## src/rtl/brc_pkg.sv

```systemverilog
// Shared types and constants for the branch resolution controller.
package brc_pkg;

    // Default RISC-V control-flow opcodes.
    localparam logic [6:0] BR_OPCODE   = 7'h63;
    localparam logic [6:0] JAL_OPCODE  = 7'h6F;
    localparam logic [6:0] JALR_OPCODE = 7'h67;

    // Address fields in queue entries are stored at this width.
    // The top zero-extends narrower PCs into them, so XLEN must not exceed it.
    localparam int unsigned PC_W_MAX = 64;

    typedef enum logic [1:0] {
        CF_BR,
        CF_JAL,
        CF_JALR
    } cf_class_t;

    typedef enum logic [1:0] {
        IDLE,
        TRACK,
        FLUSH
    } brc_state_t;

    typedef struct packed {
        cf_class_t             cls;
        logic [PC_W_MAX-1:0]   pc;
        logic                  pred_taken;
        logic [PC_W_MAX-1:0]   pred_target;
    } brc_entry_t;

endpackage

```

## src/rtl/brc_queue.sv

```systemverilog
// In-order tracking FIFO of brc_entry_t with push, pop, clear and occupancy.
// Clear has priority over push and pop. The caller must never push when full
// or pop when empty.
module brc_queue
    import brc_pkg::*;
#(
    parameter int unsigned DEPTH = 4
) (
    input  logic                      clk,
    input  logic                      reset,
    input  logic                      i_push,
    input  brc_entry_t                i_push_data,
    input  logic                      i_pop,
    input  logic                      i_clear,
    output brc_entry_t                o_head,
    output logic [$clog2(DEPTH):0]    o_count
);

    localparam int unsigned AW = $clog2(DEPTH);
    localparam logic [AW-1:0] PTR_ONE = AW'(1);
    localparam logic [AW:0]   CNT_ONE = (AW + 1)'(1);

    brc_entry_t        r_mem [DEPTH];
    logic [AW-1:0]     r_wr_ptr;
    logic [AW-1:0]     r_rd_ptr;
    logic [AW:0]       r_count;

    // Entry storage. It is written only at the tail.
    // NOTE: storage has no reset. The valid window is defined only by the pointers and count, so resetting the array would add reset fan-out and change nothing.
    always_ff @(posedge clk) begin
        if (i_push) begin
            r_mem[r_wr_ptr] <= i_push_data;
        end
    end

    // Pointer and occupancy bookkeeping. The pointers wrap naturally because DEPTH is a power of two.
    // NOTE: sequential state uses non-blocking assignments only. This keeps every flop reading its pre-edge value.
    always_ff @(posedge clk or negedge reset) begin
        if (!reset) begin
            r_wr_ptr <= '0;
            r_rd_ptr <= '0;
            r_count  <= '0;
        end else if (i_clear) begin
            r_wr_ptr <= '0;
            r_rd_ptr <= '0;
            r_count  <= '0;
        end else begin
            if (i_push) r_wr_ptr <= r_wr_ptr + PTR_ONE;
            if (i_pop)  r_rd_ptr <= r_rd_ptr + PTR_ONE;
            if (i_push && !i_pop)      r_count <= r_count + CNT_ONE;
            else if (i_pop && !i_push) r_count <= r_count - CNT_ONE;
        end
    end

    assign o_head  = r_mem[r_rd_ptr];
    assign o_count = r_count;

endmodule

```

## src/rtl/branch_resolve_ctrl.sv

```systemverilog
// Branch resolution controller. It tracks fetched control-flow instructions with
// their predictions, resolves them in order against EX outcomes, and drives the
// flush/redirect recovery and the predictor update strobes.
// Optional build macro BRC_STATS_EN adds saturating resolve/mispredict counters.
module branch_resolve_ctrl
    import brc_pkg::*;
#(
    parameter int unsigned DEPTH        = 4,
    parameter int unsigned XLEN         = 32,
    parameter int unsigned FLUSH_CYCLES = 2,
    parameter logic [6:0]  bOp          = BR_OPCODE,
    parameter logic [6:0]  jalOp        = JAL_OPCODE,
    parameter logic [6:0]  jalrOp       = JALR_OPCODE
) (
    input  logic                      clk,
    input  logic                      reset,
    input  logic                      if_valid,
    input  logic [6:0]                if_opCode,
    input  logic [XLEN-1:0]           if_pc,
    input  logic                      pred_taken,
    input  logic [XLEN-1:0]           pred_target,
    input  logic                      ex_valid,
    input  logic                      ex_taken,
    input  logic [XLEN-1:0]           ex_target,
    output logic                      stall_if,
    output logic                      flush,
    output logic                      redirect_valid,
    output logic [XLEN-1:0]           redirect_pc,
    output logic                      upd_valid,
    output logic                      upd_taken,
    output logic [$clog2(DEPTH):0]    count
`ifdef BRC_STATS_EN
    ,
    output logic [15:0]               stat_resolved,
    output logic [15:0]               stat_mispred
`endif
);

    localparam int unsigned CW = $clog2(DEPTH) + 1;
    localparam int unsigned FW = (FLUSH_CYCLES > 1) ? $clog2(FLUSH_CYCLES) : 1;
    localparam logic [CW-1:0] DEPTH_C    = CW'(DEPTH);
    localparam logic [CW-1:0] ONE_C      = CW'(1);
    localparam logic [FW-1:0] FLUSH_LOAD = FW'(FLUSH_CYCLES - 1);

    brc_state_t      r_state, w_state_nxt;
    logic [FW-1:0]   r_flush_cnt, w_flush_cnt_nxt;
    logic            w_is_cf;
    cf_class_t       w_class;
    brc_entry_t      w_new_entry;
    brc_entry_t      w_head;
    logic [CW-1:0]   w_count;
    logic            w_alloc;
    logic            w_resolve;
    logic            w_mispredict;
    logic            w_head_is_br;

    // Classify the IF opcode. Anything that is not a control-flow opcode is never queued.
    // NOTE: every combinational output gets a default first. Without it, a path that skips an assignment infers a latch.
    always_comb begin
        w_is_cf = 1'b1;
        w_class = CF_BR;
        if (if_opCode == bOp)         w_class = CF_BR;
        else if (if_opCode == jalOp)  w_class = CF_JAL;
        else if (if_opCode == jalrOp) w_class = CF_JALR;
        else                          w_is_cf = 1'b0;
    end

    // Build the entry that is pushed at the tail on allocation.
    always_comb begin
        w_new_entry = '{cls:         w_class,
                        pc:          PC_W_MAX'(if_pc),
                        pred_taken:  pred_taken,
                        pred_target: PC_W_MAX'(pred_target)};
    end

    assign stall_if     = (w_count == DEPTH_C) || (r_state == FLUSH);
    assign flush        = (r_state == FLUSH);
    assign count        = w_count;
    assign w_alloc      = if_valid && w_is_cf && !stall_if;
    assign w_resolve    = ex_valid && (w_count != '0) && (r_state != FLUSH);
    assign w_head_is_br = (w_head.cls == CF_BR);
    assign w_mispredict = w_resolve &&
                          ((ex_taken != w_head.pred_taken) ||
                           (ex_taken && w_head.pred_taken &&
                            (w_head.pred_target != PC_W_MAX'(ex_target))));

    brc_queue #(.DEPTH(DEPTH)) u_queue (
        .clk         (clk),
        .reset       (reset),
        .i_push      (w_alloc),
        .i_push_data (w_new_entry),
        .i_pop       (w_resolve),
        .i_clear     (w_mispredict),
        .o_head      (w_head),
        .o_count     (w_count)
    );

    // FSM state register and flush-window down-counter.
    always_ff @(posedge clk or negedge reset) begin
        if (!reset) begin
            r_state     <= IDLE;
            r_flush_cnt <= '0;
        end else begin
            r_state     <= w_state_nxt;
            r_flush_cnt <= w_flush_cnt_nxt;
        end
    end

    // Next-state logic. A mispredict takes priority over draining to IDLE.
    always_comb begin
        w_state_nxt     = r_state;
        w_flush_cnt_nxt = r_flush_cnt;
        unique case (r_state)
            IDLE: begin
                if (w_alloc) w_state_nxt = TRACK;
            end
            TRACK: begin
                if (w_mispredict) begin
                    w_state_nxt     = FLUSH;
                    w_flush_cnt_nxt = FLUSH_LOAD;
                end else if (w_resolve && !w_alloc && (w_count == ONE_C)) begin
                    w_state_nxt = IDLE;
                end
            end
            FLUSH: begin
                if (r_flush_cnt == '0) w_state_nxt = IDLE;
                else                   w_flush_cnt_nxt = r_flush_cnt - FW'(1);
            end
            default: w_state_nxt = IDLE;
        endcase
    end

    // Registered one-cycle redirect and predictor-update strobes.
    // The data outputs hold their value between strobes.
    always_ff @(posedge clk or negedge reset) begin
        if (!reset) begin
            redirect_valid <= 1'b0;
            redirect_pc    <= '0;
            upd_valid      <= 1'b0;
            upd_taken      <= 1'b0;
        end else begin
            redirect_valid <= w_mispredict;
            if (w_mispredict) begin
                redirect_pc <= ex_taken ? ex_target : XLEN'(w_head.pc + PC_W_MAX'(4));
            end
            upd_valid <= w_resolve && w_head_is_br;
            if (w_resolve && w_head_is_br) begin
                upd_taken <= ex_taken;
            end
        end
    end

`ifdef BRC_STATS_EN
    logic [15:0] r_stat_resolved;
    logic [15:0] r_stat_mispred;

    // Saturating counters of accepted resolves and of mispredicts.
    always_ff @(posedge clk or negedge reset) begin
        if (!reset) begin
            r_stat_resolved <= '0;
            r_stat_mispred  <= '0;
        end else begin
            if (w_resolve && (r_stat_resolved != 16'hFFFF))
                r_stat_resolved <= r_stat_resolved + 16'd1;
            if (w_mispredict && (r_stat_mispred != 16'hFFFF))
                r_stat_mispred <= r_stat_mispred + 16'd1;
        end
    end

    assign stat_resolved = r_stat_resolved;
    assign stat_mispred  = r_stat_mispred;
`endif

endmodule

```

## config.mk

```make
export PLATFORM = ihp-sg13g2
export DESIGN_NAME = branch_resolve_ctrl
export DESIGN_NICKNAME = d
export VERILOG_FILES = /design/src/rtl/brc_pkg.sv /design/src/rtl/brc_queue.sv /design/src/rtl/branch_resolve_ctrl.sv
export SDC_FILE = /design/constraint.sdc
export NUM_CORES = 1
export LEC_CHECK = 0
export ABC_CLOCK_PERIOD_IN_PS = 3400
export BUFFER_PORTS_ARGS = -buffer_cell sg13g2_buf_2
export CAP_MARGIN = 20
export CORE_MARGIN = 24
export CORE_UTILIZATION = 55
export CTS_BUF_LIST = sg13g2_buf_8
export DETAILED_ROUTE_END_ITERATION = 8
export GPL_ROUTABILITY_DRIVEN = 1
export PLACE_DENSITY = 0.88
export SKIP_CTS_REPAIR_TIMING = 1
export SYNTH_ARGS = -nofsm -noshare
export SYNTH_HDL_FRONTEND = slang
export SYNTH_SLANG_ARGS = --single-unit
```

## constraint.sdc

```tcl
create_clock -name clk -period 3.4 [get_ports clk]
set_input_delay 0.34 -clock clk [delete_from_list [all_inputs] [get_ports clk]]
set_output_delay 0.34 -clock clk [all_outputs]
set_load 0.005 [all_outputs]
```

# --- Yosys cells after proc, flatten, opt, wreduce, memory -nomap -nowiden ---
# Memory sizes are Yosys's and may differ from the RTL's.
# Cells that the tools add are included.
word_totals:
  regBits: 45
  latch_bits: 0
  mem_bits_rw: 268
  romBits: 0
  in_bits: 109
  output_inout_bits: 40
  word_cells: 79
  n_memories: 1
classes:
  add_sub_neg: 6
  mul: 0
  n_div: 0
  magnitude_cmp: 0
  eq_ne: 14
  n_shift: 0
  muxes: 24
  n_bitwise: 0
  reduce_logical: 25
mem_list:
  columns: ["name", "words", "width", "rd", "rd_clocked_by_memory_dff", "wr", "line", "source"]
  rows:
  - ["u_queue.r_mem", 4, 67, 1, 0, 1, "brc_queue.sv:23", "brc_entry_t r_mem [DEPTH];"]
op_table:
  columns: ["cell", "n"]
  rows:
  - ["64-bit by 32-bit inequality test with 1-bit output", 1]
  - ["32-bit by 3-bit adder with 32-bit output (second input constant)", 1]
  - ["32-bit 2-to-1 mux", 1]
  - ["2-bit 2-to-1 mux", 11]
  - ["7-bit equality test (second input constant)", 3]
  - ["1-bit logical AND", 11]
  - ["3-bit 2-to-1 mux", 3]
  - ["1-bit 2-to-1 mux", 7]
  - ["2-bit inequality test (second input constant)", 3]
  - ["2-bit one-hot mux with 3 select lines", 1]
  - ["2-bit nonzero test", 3]
  - ["3-bit nonzero test", 2]
  - ["2-bit by 1-bit adder with 2-bit output (second input constant)", 2]
  - ["2-bit logical NOT", 2]
  - ["3-bit by 1-bit adder with 3-bit output (second input constant)", 1]
  - ["3-bit by 1-bit equality test with 1-bit output (second input constant)", 1]
  - ["3-bit equality test (second input constant)", 1]
  - ["1-bit logical NOT", 3]
  - ["3-bit inequality test (second input constant)", 1]
  - ["3-bit AND reduction", 1]
  - ["3-bit by 1-bit subtractor with 3-bit output (second input constant)", 1]
  - ["2-bit by 1-bit equality test with 1-bit output (second input constant)", 1]
  - ["2-bit equality test (second input constant)", 1]
  - ["1-bit logical OR", 2]
  - ["5 further kinds", 5]

# --- Depth between registers and ports, before layout ---
depth:
  ltp_word: 12
  mapped_depth: 13
  mapped_depth_nobuf: 8

# --- Modules after synthesis ---
# A second synthesis with hierarchy kept.
hier_totals:
  cells_unflattened: 1635
  area_unflattened_um2: 48460.8
modules_own_cells:
  columns: ["mod", "n_inst", "cells_each", "area_each_um2", "seq_area_each_um2"]
  rows:
  - ["brc_queue", 1, 1312, 43322.4, 26013.1]
  - ["branch_resolve_ctrl", 1, 323, 5138.4, 1861.6]

# --- Worst setup path before layout ---
# Ideal clock, no wire load.
synth_timing:
  path_kind: "reg-to-reg"
  from: "reg u_queue.r_rd_ptr[0]"
  to: "reg r_state[0]"
  setup_ns: 0.138
  t_arrival_ns: 1.565
  required_time_ns: 3.262
  slack_ns: 1.696
  path_stages_with_launch: 13
  path_buffers: 4
  period_less_slack_ns: 1.704
  cell_sequence: "dfrbpq_1 buf_16 buf_16 mux4_1 xor2_1 nor4_1 nand4_1 nor4_1 a21o_1 buf_2 inv_4 buf_4 a221oi_1"
synth_via:
  elab_chain_len: 7
  word_cells_on_any_way: 11
  cone_classes: "eq/ne (3); mux (2); reduce/logical (5); memory (1)"
synth_lines:
  columns: ["element", "line", "source"]
  rows:
  - ["start, declared", "brc_queue.sv:25", "logic [AW-1:0] r_rd_ptr;"]
  - ["start signal, assigned", "brc_queue.sv:49", "if (i_pop) r_rd_ptr <= r_rd_ptr + PTR_ONE;"]
  - ["memory 4 x 67 bit *", null, null]
  - ["64-bit by 32-bit inequality test with 1-bit output or 1-bit logical AND (tied branches)", "branch_resolve_ctrl.sv:85, branch_resolve_ctrl.sv:84", null]
  - ["1-bit logical AND", "branch_resolve_ctrl.sv:84", "(ex_taken && w_head.pred_taken &&"]
  - ["1-bit logical OR *", "branch_resolve_ctrl.sv:83", "((ex_taken != w_head.pred_taken) ||"]
  - ["1-bit logical AND *", "branch_resolve_ctrl.sv:82", "assign w_mispredict = w_resolve &&"]
  - ["named net u_queue.i_clear", "brc_queue.sv:14", "input logic i_clear,"]
  - ["3-bit inequality test (no line) or 2-bit 2-to-1 mux (tied branches)", null, null]
  - ["3-bit AND reduction (no line) or 2-bit one-hot mux with 3 select lines (tied branches)", null, null]
  - ["end signal, assigned", "branch_resolve_ctrl.sv:104", "r_state <= w_state_nxt;"]
  - ["end, declared", "branch_resolve_ctrl.sv:45", "brc_state_t r_state, w_state_nxt;"]
# The timed path passes the listed nets; every way through them passes the cells marked *.
# A chain may end at the register's enable or synchronous reset.

# --- Worst setup path in the final report ---
layout_timing:
  from: "reg u_queue.r_rd_ptr[0]"
  to: "reg redirect_pc[31]"
layout_via:
  elab_chain_len: 5
  word_cells_on_any_way: 9
  cone_classes: "add/sub (1); eq/ne (2); mux (1); reduce/logical (4); memory (1)"
layout_lines:
  columns: ["element", "line", "source"]
  rows:
  - ["memory 4 x 67 bit *", null, null]
  - ["parallel branches: the longest is 4 deep, another holds 32-bit by 3-bit adder with 32-bit output", null, null]
  - ["end signal, assigned", "branch_resolve_ctrl.sv:144", "redirect_pc <= ex_taken ? ex_target : XLEN'(w_head.pc + PC_W_MAX'(4));"]
  - ["end, declared", "branch_resolve_ctrl.sv:28", "output logic [XLEN-1:0] redirect_pc,"]
# Mark *: on every way between the ends.

==> results.cfg <==
[min_path]
hp-start = r_state[1]
holdPathStages = 1
whs_endpoint = r_state[0]
hold_class = flip-flop to flip-flop

[drt]
wire_per_inst_um = 34.3
drt_iter0_drc = 446
wl_metal3_um = 23400
dr.pass1.iters = 5
drc = 0
via_count = 9681
wl_um = 54100
ant_nets = 0
wl_metal2_um = 28900
dr_wl_metal4_um = 1680
avgViaCountPerCell = 6.15

[logic_synthesis]
synth.cell_area_um2 = 27400
synth_seq_cells = 313
ys_seq_area_share_pct = 56.0
syn_avg_cell_area_um2 = 25.4
ys.warnings.count = 1
synth_ff_type = dfrbpq_1
yosys-top-cells-area = dfrbpq_1, mux2_1, mux4_1
synth_top_area_share_pct = 56.0
synth_area_leader_cell = dfrbpq_1
ys_types = 35
syn_inst = 1080

[final_layout]
fin_area_um2 = 31700
final_common_cell = mux2_1
layout.nets = 1684
syn2layout_area_growth_pct = 15.7
nFillCells = 2200
num_antenna_cells = 0
final-seq-area_um2 = 15300
layout-drive-gt1-share_pct = 13.6
multi_input_area_um2 = 11000
post-route-util_pct = 64.8
final_cell_mix = mux2_1, dfrbpq_1, tiehi, buf_2, buf_1

[global_routing]
grt_use_total_pct = 9.54
grt_pass1_wl_um = 79200
grt_remaining_overflow = 0
grt_max_degree = 9
antenna_found_initial = 0
grt_pass1_vias = 10200

[setup_path]
worstPathMaxFanout = 8
r2r-start = u_queue.r_rd_ptr[0]
path_delay_family = simple AND/OR/NAND/NOR gates
worst-path-buf-inv = 3
crit_chain = buf_2, buf_1, buf_2, mux4_1, nand4_1, nor3_2, nand3_1, or4_1, nand3_1, mux2_1
path_class = flip-flop to flip-flop
cp-end-kind = flip-flop
reg2reg_depth = 10
max_stage_delay_ns = 0.32
critPathRequiredTime_ns = 3.57
path_depth = 10
arrival_ns = 2.88
critPathSlowestCell = dfrbpq_1
cp-start-kind = flip-flop
worstReg2RegEnd = redirect_pc[31]
r2r_setup_slack_ns = 0.68

[status]
status = finished clean

[floorplanning]
dieArea_um2 = 73600
die_w_um = 271
die_h_um = 271
start_util_pct = 56.0
core-area_um2 = 48900
n_tap_cell = 0
num_rows = 58
num_io_pins = 149

[timing]
maxSlewViolCount = 0
slew_headroom_pct = 74.9
finalHoldViolCount = 0
rsz0062_at_grt = false
drv_fanout = 0
skew_ns = 0.0103
tns_ns = 0
tightest_slew_ns = 0.629
timing.fmax_ghz = 0.368
finalCritPeriodShare_pct = 79.9
setup_viol = 0
min_period_ns = 2.72

[clocking]
cts_buffers = 49
cts_tree = built
cts_buffer_depth = 3
clkSlewWorstSetupHoldPaths_ns = 0.03
insertion_delay_ns = 0.29
htreeDepth = 3
clockRootBuffer = buf_8
cts_sinks = 313

[place]
gp_congestion = 0.539
hpwl_um = 43500
port_buffers = 148
post_dp_cell_area_um2 = 30500

[pwr]
leakage_nw = 1280
power_w = 0.00998
power_density_nw_per_um2 = 315
ir_drop_mv = 4.03

[job]
maxCapViolations = 0
layer usage:
layer	share of wire, %	global-route usage (%)	up-vias
Metal1	-	-	4936
Metal2	53	24.1	4537
Metal3	43	14.9	204
Metal4	3.1	0.171	4
Metal5	0.081	0	-
registers in the layout (all words and copies together) (netlist names), 2 cells and up:
signal / cells
u_queue.r_wr_ptr: 2
u_queue.r_mem: 268
redirect_pc: 32
u_queue.r_rd_ptr: 2
r_state: 2
u_queue.o_count: 3
Yosys cell counts, types with 2 or more instances:
cell and count:
a21o_1 3, a21oi_1 11, a221oi_1 4, a22oi_1 3, and2_1 9, and3_1 2
and4_1 7, buf_1 34, buf_16 4, buf_2 16, buf_4 8, buf_8 10
dfrbpq_1 313, inv_1 21, mux2_1 330, mux4_1 54, nand2_1 51, nand2b_1 7
nand3_1 15, nand3b_1 8, nand4_1 13, nor2_1 24, nor2b_1 7, nor3_1 4
nor4_1 7, o21ai_1 44, or2_1 7, or3_1 2, or4_1 2, xnor2_1 20
xor2_1 36
area by class of cell:
cell class                      instances  share of cell area (%)
Clock buffer                           49                    3.65
Clock inverter                          2                  0.0744
Inverter                               22                   0.395
Multi-Input combinational cell        672                    34.7
Sequential cell                       313                    48.4
Tie cell                              268                    6.14
Timing Repair Buffer                  249                    6.64
per-stage QoR:
stage | setup WS, ns | hold WS [ns] | cells
floorplan | 1.70 | 0.241 | 1347
detailed placement | 0.737 | 0.250 | 1524
global placement | 0.780 | 0.250 | 1524
CTS | 0.741 | 0.235 | 1575
finish | 0.684 | 0.258 | 1575
global route | 0.595 | 0.222 | 1575
worst max path at each step:
stage	slack [ns]	start	endpoint
2_1_floorplan	1.70	u_queue.r_rd_ptr[0]	r_state[0]
3_3_place_gp	0.78	if_opCode[6]	u_queue.r_mem[0][11]
3_5_place_dp	0.74	u_queue.r_rd_ptr[0]	redirect_pc[31]
4_1_cts	0.74	u_queue.r_rd_ptr[0]	redirect_pc[31]
5_1_grt	0.59	u_queue.r_rd_ptr[0]	redirect_pc[31]
6_report	0.68	u_queue.r_rd_ptr[0]	redirect_pc[31]
cells by family (layout without fill, tap and decap cells):
kind of cell              after synthesis  in the layout  synth area share, %
xor gates and xnor gates               56             56                 2.97
buffers and inverters                  94            322                 3.83
muxes                                 384            384                 29.4
other                                   1            268               0.0265
AOI/OAI and AO/OA                      65             65                 2.29
and+or+nand+nor                       167            167                 5.57
DFF                                   313            313                 56.0
worst reg2reg max path, stage delays in order (launching register included):
cell and delay, ns:
dfrbpq_1 0.32, buf_2 0.25, buf_1 0.26, buf_2 0.29
mux4_1 0.28, nand4_1 0.26, nor3_2 0.24, nand3_1 0.28
or4_1 0.27, nand3_1 0.05, mux2_1 0.09
report_power, final:
part / switching [W] / internal (W)
Sequential: 0.000250 / 0.00569
Combinational: 0.000807 / 0.00126
Clock: 0.000893 / 0.00107
Note: power is estimated with default switching activity, not from simulation.
